[src/rtl/seg_pkg.sv]
// seg_pkg: shared constants, digit config record and anode helper
// for the 4-digit 7-segment scan logic.
package seg_pkg;

    localparam logic [7:0] SEG_BLANK = 8'hFF;
    localparam logic [3:0] AN_OFF    = 4'b1111;

    // Active-low cathode patterns, bit 7 = dp (kept off).
    localparam logic [7:0] SEG_0 = 8'hC0;
    localparam logic [7:0] SEG_1 = 8'hF9;
    localparam logic [7:0] SEG_2 = 8'hA4;
    localparam logic [7:0] SEG_3 = 8'hB0;
    localparam logic [7:0] SEG_4 = 8'h99;
    localparam logic [7:0] SEG_5 = 8'h92;
    localparam logic [7:0] SEG_6 = 8'h82;
    localparam logic [7:0] SEG_7 = 8'hF8;
    localparam logic [7:0] SEG_8 = 8'h80;
    localparam logic [7:0] SEG_9 = 8'h90;
    localparam logic [7:0] SEG_A = 8'h88;
    localparam logic [7:0] SEG_B = 8'h83;
    localparam logic [7:0] SEG_C = 8'hC6;
    localparam logic [7:0] SEG_D = 8'hA1;
    localparam logic [7:0] SEG_E = 8'h86;
    localparam logic [7:0] SEG_F = 8'h8E;
    localparam logic [7:0] SEG_L = 8'hC7;
    localparam logic [7:0] SEG_R = 8'hAF;
    localparam logic [7:0] SEG_U = 8'hC1;

    typedef struct packed {
        logic [7:0] seg;
        logic       en;
        logic       blink;
    } digit_cfg_t;

    localparam digit_cfg_t CFG_RESET = '{
        seg:   SEG_BLANK,
        en:    1'b0,
        blink: 1'b0
    };

    // One-hot-low anode select; digit 0 is the rightmost anode.
    function automatic logic [3:0] digit_to_an(input logic [1:0] d);
        logic [3:0] an;
        unique case (d)
            2'd0:    an = 4'b1110;
            2'd1:    an = 4'b1101;
            2'd2:    an = 4'b1011;
            default: an = 4'b0111;
        endcase
        return an;
    endfunction

endpackage

[src/rtl/seg_scan_scheduler_tick_gen.sv]
// tick_gen: free-running divider, one-cycle tick every DIV clocks.
// The tick is high on the last count, as the counter wraps to zero.
module tick_gen #(
    parameter int unsigned DIV = 10
) (
    input  logic clk,
    input  logic rst_n,
    output logic tick
);

    localparam int unsigned CW = (DIV > 1) ? $clog2(DIV) : 1;
    localparam logic [CW-1:0] LAST = CW'(DIV - 1);

    logic [CW-1:0] cnt;

    assign tick = (cnt == LAST);

    // Count 0..DIV-1 and wrap.
    always_ff @(posedge clk or negedge rst_n) begin
        if (!rst_n) begin
            cnt <= '0;
        end else if (tick) begin
            cnt <= '0;
        end else begin
            cnt <= cnt + CW'(1);
        end
    end

endmodule

[src/rtl/seg_scan_scheduler.sv]
// seg_scan_scheduler: blanked 4-digit 7-segment scan with shadow
// digit configs committed atomically at the frame boundary.
import seg_pkg::*;

module seg_scan_scheduler #(
    parameter int unsigned SCAN_DIV     = 100000,
    parameter int unsigned BLANK_CYCLES = 1000,
    parameter int unsigned BLINK_DIV    = 10000000
) (
    input  logic       clk,
    input  logic       rst_n,
    input  logic       wr_valid,
    output logic       wr_ready,
    input  logic [1:0] wr_digit,
    input  logic [7:0] wr_seg,
    input  logic       wr_en,
    input  logic       wr_blink,
    input  logic       commit,
    output logic       commit_pending,
    output logic       frame_start,
    output logic [3:0] an,
    output logic [7:0] seg
);

    localparam int unsigned SW = $clog2(SCAN_DIV);
    localparam logic [SW-1:0] SLOT_LAST  = SW'(SCAN_DIV - 1);
    localparam logic [SW-1:0] BLANK_LAST = SW'(BLANK_CYCLES - 1);

    localparam logic [0:0] ST_BLANK = 1'b0;
    localparam logic [0:0] ST_DRIVE = 1'b1;

    logic [0:0]    state;
    logic [SW-1:0] slot_cnt;
    logic [1:0]    digit;

    logic blink_tick;
    logic blink_phase;

    digit_cfg_t shadow [4];
    digit_cfg_t active [4];
    digit_cfg_t cur;

    logic boundary;
    logic wr_fire;
    logic show;

    tick_gen #(
        .DIV(BLINK_DIV)
    ) u_blink_tick (
        .clk  (clk),
        .rst_n(rst_n),
        .tick (blink_tick)
    );

    // First cycle of the digit-0 blank: where commits are applied.
    assign boundary = (state == ST_BLANK) && (digit == 2'd0)
                   && (slot_cnt == '0);

    // Stall writes on the copy cycle so the copy sees a stable shadow.
    assign wr_ready = !(boundary && commit_pending);
    assign wr_fire  = wr_valid && wr_ready;

    assign cur  = active[digit];
    assign show = (state == ST_DRIVE) && cur.en
               && !(cur.blink && blink_phase);

    // Slot sequencer: blank lead-in, then drive, then next digit.
    always_ff @(posedge clk or negedge rst_n) begin
        if (!rst_n) begin
            state    <= ST_BLANK;
            slot_cnt <= '0;
            digit    <= 2'd0;
        end else if (slot_cnt == SLOT_LAST) begin
            state    <= ST_BLANK;
            slot_cnt <= '0;
            digit    <= digit + 2'd1;
        end else begin
            slot_cnt <= slot_cnt + SW'(1);
            if (slot_cnt == BLANK_LAST) begin
                state <= ST_DRIVE;
            end
        end
    end

    // Blink phase flips on each divider tick, unrelated to scanning.
    always_ff @(posedge clk or negedge rst_n) begin
        if (!rst_n) begin
            blink_phase <= 1'b0;
        end else if (blink_tick) begin
            blink_phase <= ~blink_phase;
        end
    end

    // Shadow registers, written only through the handshake port.
    always_ff @(posedge clk or negedge rst_n) begin
        if (!rst_n) begin
            for (int i = 0; i < 4; i++) begin
                shadow[i] <= CFG_RESET;
            end
        end else if (wr_fire) begin
            shadow[wr_digit] <= '{
                seg:   wr_seg,
                en:    wr_en,
                blink: wr_blink
            };
        end
    end

    // Commit arming and frame-aligned copy of all four digits.
    // A commit seen on the boundary cycle arms the next frame.
    always_ff @(posedge clk or negedge rst_n) begin
        if (!rst_n) begin
            commit_pending <= 1'b0;
            for (int i = 0; i < 4; i++) begin
                active[i] <= CFG_RESET;
            end
        end else if (boundary) begin
            if (commit_pending) begin
                active <= shadow;
            end
            commit_pending <= commit;
        end else if (commit) begin
            commit_pending <= 1'b1;
        end
    end

    // Registered pins: an and seg always change together.
    always_ff @(posedge clk or negedge rst_n) begin
        if (!rst_n) begin
            an          <= AN_OFF;
            seg         <= SEG_BLANK;
            frame_start <= 1'b0;
        end else begin
            an          <= show ? digit_to_an(digit) : AN_OFF;
            seg         <= show ? cur.seg : SEG_BLANK;
            frame_start <= boundary;
        end
    end

endmodule

[config.mk]
export PLATFORM = asap7
export DESIGN_NAME = seg_scan_scheduler
export DESIGN_NICKNAME = d
export VERILOG_FILES = /design/src/rtl/seg_pkg.sv /design/src/rtl/seg_scan_scheduler_tick_gen.sv /design/src/rtl/seg_scan_scheduler.sv
export SDC_FILE = /design/constraint.sdc
export NUM_CORES = 1
export LEC_CHECK = 0
export ABC_AREA = 1
export ABC_CLOCK_PERIOD_IN_PS = 220
export BUFFER_PORTS_ARGS = -buffer_cell BUFx2_ASAP7_75t_R
export CELL_PAD_IN_SITES_DETAIL_PLACEMENT = 0
export CELL_PAD_IN_SITES_GLOBAL_PLACEMENT = 2
export CORE_MARGIN = 1.2
export CORE_UTILIZATION = 38
export CORNER = BC
export CTS_CLUSTER_SIZE = 8
export DETAILED_ROUTE_END_ITERATION = 8
export PLACE_DENSITY = 0.7
export SLEW_MARGIN = 20
export SYNTH_ARGS = -nofsm -noshare
export SYNTH_HDL_FRONTEND = slang
export SYNTH_SLANG_ARGS = --single-unit
[constraint.sdc]
# times in ps, capacitances in fF
create_clock -name clk -period 220 [get_ports clk]
set_input_delay 44 -clock clk [delete_from_list [all_inputs] [get_ports clk]]
set_output_delay 44 -clock clk [all_outputs]
set_load 2 [all_outputs]
==> summary.txt, run 1 <==
Cells and area
  – Cell Count, Final, Fillers Out: between 1,000 and 1,500
  – Area Overhead vs Synth: 16.8%
  – Layout Nets: ~1,000
  – Finished Cell Area: roughly 140 µm²
  – Share of cells above drive strength 1: 0.220
  – Utilization after layout: 0.450
  – Ant diodes: 0

Global routing
  – Vias in the first global route: 6,215
  – All-Layer GR Usage: 0.0708
  – Pin count of the biggest net entering global routing: 33
  – Congestion Overflow GR: 0
  – First-pass GRT wire length: 3420 µm

Pwr
  – Cell area power density: between 15,000 and 20,000 nW/µm²
  – Total Power: about 2.0 mW
  – LEAKAGE: around 70 nW
  – Logic pwr share: 0.129
  – Int Power: around 1.4 mW
  – Reg power frac: 0.368
  – Worst VDD drop: approximately 6.4 mV
  – Sw power: 0.600 mW
  – Sw Share: 0.295
  – Clock share of power: 0.503

STA
  – Tmin final: roughly 250 ps
  – Tightest Pin Transition: 107 ps
  – Setup TNS: -29.5 ps
  – Unrepaired setup endpoints after global routing: yes
  – Final Hold Viols: 0
  – Max_slew headroom: 0.667
  – Setup slack after layout: -29.5 ps
  – Final setup viols: 1
  – Period utilization: 1.13
  – Clock skew: ~5.4 ps
  – Hold WS: 3.45 ps
  – Fin. max-slew vios: 0
  – Fmax: between 4000 and 5000 MHz

Yosys
  – Synth area leader: DFFASRHQNx1
  – Most frequent cell after synthesis: INVx1
  – Xor/xnor share of the synthesized area: 0.0347
  – Main area contributors after synthesis: DFFASRHQNx1 (46%), OAI21x1 (9.0%), NAND3x1 (7.8%)
  – Sequential share of the synthesized area: 0.456
  – #FFs+latches synth: between 100 and 150
  – Compound-gate portion of the synthesized area: 0.125
  – Synth Instances: between 700 and 800
  – Synthesis Warnings: 1
  – Top_reg_cell synth: DFFASRHQNx1
  – Share of the synthesized area in the top cell type: 0.456
  – Simple-gate portion of the synthesized area: 0.295
  – Largest family of logic cells by synthesized area: simple AND/OR/NAND/NOR gates
  – Synth Cell Area: between 100 and 150 µm²
  – Most frequent cells after synthesis: INVx1 (143), DFFASRHQNx1 (139), NAND2x1 (91)
  – Count of cell types in the netlist: 31
  – Syn Area/Cell: 0.148 µm²
  – FFs w/ async S/R, synth: 1.00
  – Post-synthesis adder-cell area fraction: 0

Worst setup path
  – Critical path required time: roughly 180 ps
  – Critical path type: reg -> out
  – Startpoint types: flip-flop
  – Arr. time, crit path: just over 200 ps
  – R2R depth: 9
  – CP endpoint kind: output pin
  – CP max FO: 2

Detailed routing
  – Wire length on M2: between 1000 and 1500 µm
  – DRT Wirelength: between 2000 and 2500 µm
  – Remaining DRCs: 0
  – Vias: roughly 6,800
  – Avg Vias per Cell: 6.06
  – ANT nets after route: 0
  – Routed wire length on M3: about 1000 µm
  – Drt initial violations: 119
  – DR top layer: M5
  – WL M4: approximately 110 µm
  – DRT Pass-1 Iters: 2
  – WL/cell: about 1.9 µm

Hold path
  – Worst hold path depth: 3
  – HP Class: in -> reg

Placement
  – Port Buf Inserts: 30
  – RD Place Congestion: ~0.55
  – DP Area: 128 µm²
  – Post-DP HPWL: roughly 1600 µm
  – Post-placement setup slack: 13.7 ps
  – Inst Count DP: 1,082

Status
  – Status: finished with violations
  – Failing checks: negative setup slack

Clock tree
  – CTS Buf Count: 17
  – TritonCTS Sinks: 139
  – Htree depth: 4
  – Clock transition at path regs: around 13 ps
  – Root Driver: BUFx4
  – Clock Path Buffers: 2
  – Worst skew pair latency: around 64 ps
  – CTS tree: done

Flow run
  – Max Cap Viol: 0

Floorplan
  – Initial Util: 0.385
  – Chip width: 19.8 µm
  – Die area: between 300 and 400 µm²
  – Die height: approximately 20 µm
  – Site Rows: 64
  – Io pins: 31
  – Core area: roughly 300 µm²
[power groups by stage]
| stage | clock (mW) | sequential (mW) | combinational, mW |
|---|---|---|---|
| global placement | 0 | 0.762 | 0.260 |
| detailed placement | 0 | 0.762 | 0.261 |
| CTS | 1.04 | 0.748 | 0.263 |
| finish | 1.02 | 0.748 | 0.262 |
| global route | 1.07 | 0.751 | 0.278 |
| floorplan | 0 | 0.747 | 0.219 |
[sequential cells by signal (all words and copies together), names as in the netlist]
register,count
state,1
digit,2
shadow,40
seg,8
active,40
an,4
u_blink_tick.cnt,24
frame_start,1
slot_cnt,17
commit_pending,1
blink_phase,1
[critical path: stages (launching register included)]
cell and delay [ps]:
DFFASRHQNx1 45, NAND2x1 13, INVx1 11, AND3x1 18, AND5x1 30, NAND2x1 8, BUFx3 15
[routing by layer]
layer,global-route usage,up-vias
M1,-,2701
M2,0.190,3956
M3,0.125,155
M4,0.0205,16
M5,0.0128,0
M6,0,0
M7,0,-
[kinds of logic after synthesis]
kind of cell    count (synthesis)
xor+xnor                       25
compound gates                122
buf+inv                       183
other cells                     1
flops                         139
simple gates                  309
[path summary, 6_finish.rpt]
| kind | to | startpoint | slack [ps] |
|---|---|---|---|
| setup / recovery | wr_ready | slot_cnt[0] | -30 |
| hold / removal | shadow[31] | wr_en | 3 |
| setup reg to reg | shadow[37] | slot_cnt[16] | 11 |
| hold reg to reg | active[1] | shadow[1] | 35 |
| max in group asynchronous | shadow[2] | rst_n | 132 |
| min in group asynchronous | u_blink_tick.cnt[18] | rst_n | 11 |
[what timing repair did]
item | CTS | global route
gates resized for setup | 2 | 5
hold endpoints to repair | 10 | 0
hold buffers | 4 | 0
setup buffers | 6 | 4
pin swaps | 2 | 1
endpoints found under the setup margin | 1 | 23
[cell usage in the layout, fill, tap and decap left out, types with 17 or more instances in the layout]
cell type / instances
INVx1: 142
DFFASRHQNx1: 139
TIEHIx1: 139
NAND2x1: 90
OAI21x1: 89
NOR2x1: 56
NAND3x1: 56
BUFx3: 47
NAND2x2: 43
BUFx2: 35
AND3x1: 24
XOR2x2: 22
AND2x2: 17
BUFx10: 17
[final cells by class]
type / count / area, µm²
clock buffers: 27 / 5.10
well taps: 128 / 3.73
fillers: 1599 / 165
tie cells: 139 / 6.08
repair buffers: 91 / 8.25
flip-flops and latches: 139 / 52.7
inverters: 143 / 6.27
clock inverters: 3 / 0.262
multi-input cells: 456 / 52.7
No activity file was read; power rests on OpenSTA's default activity.
==> inputs of run 2 (changes only) <==
Settings changed: GPL_TIMING_DRIVEN set to 0.
==> run 2 against run 1 <==
  * The run still ends with negative setup slack unresolved
  * Hold slack better by 3.2 ps
  * Critical path depth down 1
  * Largest cell class unchanged
  * Setup slack worse by 2.3 ps
  * Core utilization up 1.3 points
  * Die area stayed put
  * Non-clock buffer count grew 5
  * Global-route usage is 0.15 points higher
==> summary.txt, run 2 (same netlist as run 1, synthesis figures left out) <==
Cells and area
  – Area Overhead vs Synth: 20.1%
  – Share of cells above drive strength 1: 0.234 (+0.0134)
  – Finished Cell Area: 139 µm² (+2.8%)
  – Layout Nets: 1,008 (+0.50%)
  – Most frequent cells in the layout: INVx1 (142), DFFASRHQNx1 (139), TIEHIx1 (139), NAND2x1 (89), OAI21x1 (89)
  – Most common cell after layout, fill and taps aside: INVx1
  – Ant diodes: 0 (unchanged)
  – Largest registers: active (40), shadow (40), u_blink_tick.cnt (24)

STA
  – Final Hold Viols: 0 (unchanged)
  – Setup TNS: -31.8 ps (-2.31 ps)
  – Max_slew headroom: 0.607 (-0.0602)
  – Tightest Pin Transition: 126 ps (+19.3 ps)
  – Tmin final: 252 ps (+2.31 ps)
  – Fin. max-slew vios: 0 (unchanged)
  – Period utilization: 1.14 (+0.0105)
  – Hold WS: 6.70 ps (+3.25 ps)
  – Final setup viols: 1 (unchanged)
  – Clock skew: 4.25 ps (-1.19 ps)
  – Setup slack after layout: -31.8 ps (-2.31 ps)
  – Unrepaired setup endpoints after global routing: yes
  – Fmax: 3970 MHz (-0.92%)

Clock tree
  – Root Driver: BUFx4
  – Clock Path Buffers: 2 (unchanged)
  – CTS tree: done
  – CTS Buf Count: 17 (unchanged)
  – Htree depth: 4 (unchanged)
  – Clock transition at path regs: 12 ps (about the same)
  – TritonCTS Sinks: 139 (unchanged)
  – Worst skew pair latency: 64 ps (about the same)

Hold path
  – Hold wc startpoint: wr_seg[5]
  – HP Class: in -> reg

Floorplan
  – Core area: 300 µm² (unchanged)
  – Site Rows: 64 (unchanged)
  – Chip width: 19.8 µm (unchanged)
  – Die height: 19.8 µm (unchanged)
  – Die area: 394 µm² (unchanged)
  – Io pins: 31 (unchanged)
  – Initial Util: 0.385 (unchanged)

Global routing
  – Pin count of the biggest net entering global routing: 62 (+88%)
  – Congestion Overflow GR: 0 (unchanged)
  – First-pass GRT wire length: 3480 µm (+1.6%)
  – Vias in the first global route: 6,242 (+0.43%)
  – All-Layer GR Usage: 0.0723 (+0.00154)

Worst setup path
  – R2R Setup Slk: 2 ps (-9 ps)
  – Critical path type: reg -> out
  – R2R Path Start: slot_cnt[16]
  – CP max FO: 4 (+2)
  – Critical path required time: 176 ps (about the same)
  – CP endpoint kind: output pin
  – Startpoint types: flip-flop
  – Critical path origin: slot_cnt[6]
  – Arr. time, crit path: 208 ps (+2 ps)

Placement
  – DP Area: 128 µm² (-0.60%)
  – RD Place Congestion: 0.530 (-3.9%)
  – Post-placement setup slack: -4.82 ps (-18.5 ps)
  – Post-DP HPWL: 1620 µm (+1.4%)
  – Port Buf Inserts: 20 (-33%)

Pwr
  – Total Power: 2.01 mW (-1.1%)
  – Worst VDD drop: 5.85 mV (-8.8%)
  – LEAKAGE: 75.6 nW (+7.5%)
  – Cell area power density: 14,500 nW/µm² (-3.8%)

Status
  – Failing checks: negative setup slack
  – Status: finished with violations

Detailed routing
  – DRT Wirelength: 2270 µm (+3.8%)
  – Vias: 6,953 (+1.8%)
  – WL M4: 111 µm (+5.7%)
  – Avg Vias per Cell: 6.14 (+1.2%)
  – ANT nets after route: 0 (unchanged)
  – Wire length on M2: 1100 µm (+2.6%)
  – DR top layer: M5
  – DRT Pass-1 Iters: 3 (+1)
  – Remaining DRCs: 0 (unchanged)
  – Drt initial violations: 125 (+5.0%)
  – Routed wire length on M3: 1030 µm (+4.3%)
  – WL/cell: 2.00 µm (+3.2%)

Flow run
  – Max Cap Viol: 0 (unchanged)
[run 2: cell types whose count changed in the layout (fill, tap and decap cells not counted), sizes merged]
cell / previous run / this run
BUF: 118 / 119
INV: 146 / 152
[run 2: worst paths after layout]
kind                           endpoint  depth (start not counted)
setup / recovery               wr_ready                          5
hold / removal                shadow[7]                          3
setup reg to reg             shadow[27]                         10
hold reg to reg              active[22]                          1
max in group asynchronous     shadow[4]                          4
min in group asynchronous  slot_cnt[14]                          3
[run 2: worst max-delay path, stage by stage, from the launching register on]
cell and delay (ps):
DFFASRHQNx1 56, NAND2x1 24, NOR2x1 17, AND5x1 23, NAND2x1 9, BUFx3 15
[run 2: final cells by class]
| type | count | area [µm²] |
|---|---|---|
| Buffer | 40 | 5.07 |
| Clock buffer | 23 | 4.43 |
| Clock inverter | 9 | 0.714 |
| Fill cell | 1586 | 162 |
| Inverter | 143 | 6.28 |
| Multi-Input combinational cell | 456 | 53.8 |
| Sequential cell | 139 | 52.7 |
| Tap cell | 128 | 3.73 |
| Tie cell | 139 | 6.08 |
| Timing Repair Buffer | 56 | 6.08 |
[run 2: routing by layer]
| layer | vias up | global-route usage |
|---|---|---|
| M1 | 2706 | - |
| M2 | 4018 | 0.195 |
| M3 | 199 | 0.127 |
| M4 | 30 | 0.0203 |
| M5 | 0 | 0.0142 |
| M6 | 0 | 0 |
| M7 | - | 0 |
[run 2: where the power goes]
group          internal, mW  switching (mW)  total [mW]
Sequential            0.699          0.0509       0.750
Combinational        0.0989           0.181       0.280
Clock                 0.579           0.401       0.980
[run 2: repair_timing]
item / CTS / global route
resized for setup: 9 / 61
hold endpoints to repair: 30 / 0
hold buffers: 7 / 0
setup endpoints to repair: 52 / 97
setup buffers: 10 / 9
pin swaps: 3 / 5
cloned: 0 / 8
[run 2: per-stage QoR]
stage	utilization	cells
2_1_floorplan	-	917
3_5_place_dp	0.425	1067
4_1_cts	0.447	1116
5_1_grt	0.462	1133
6_report	0.462	1133
3_3_place_gp	0.422	1065
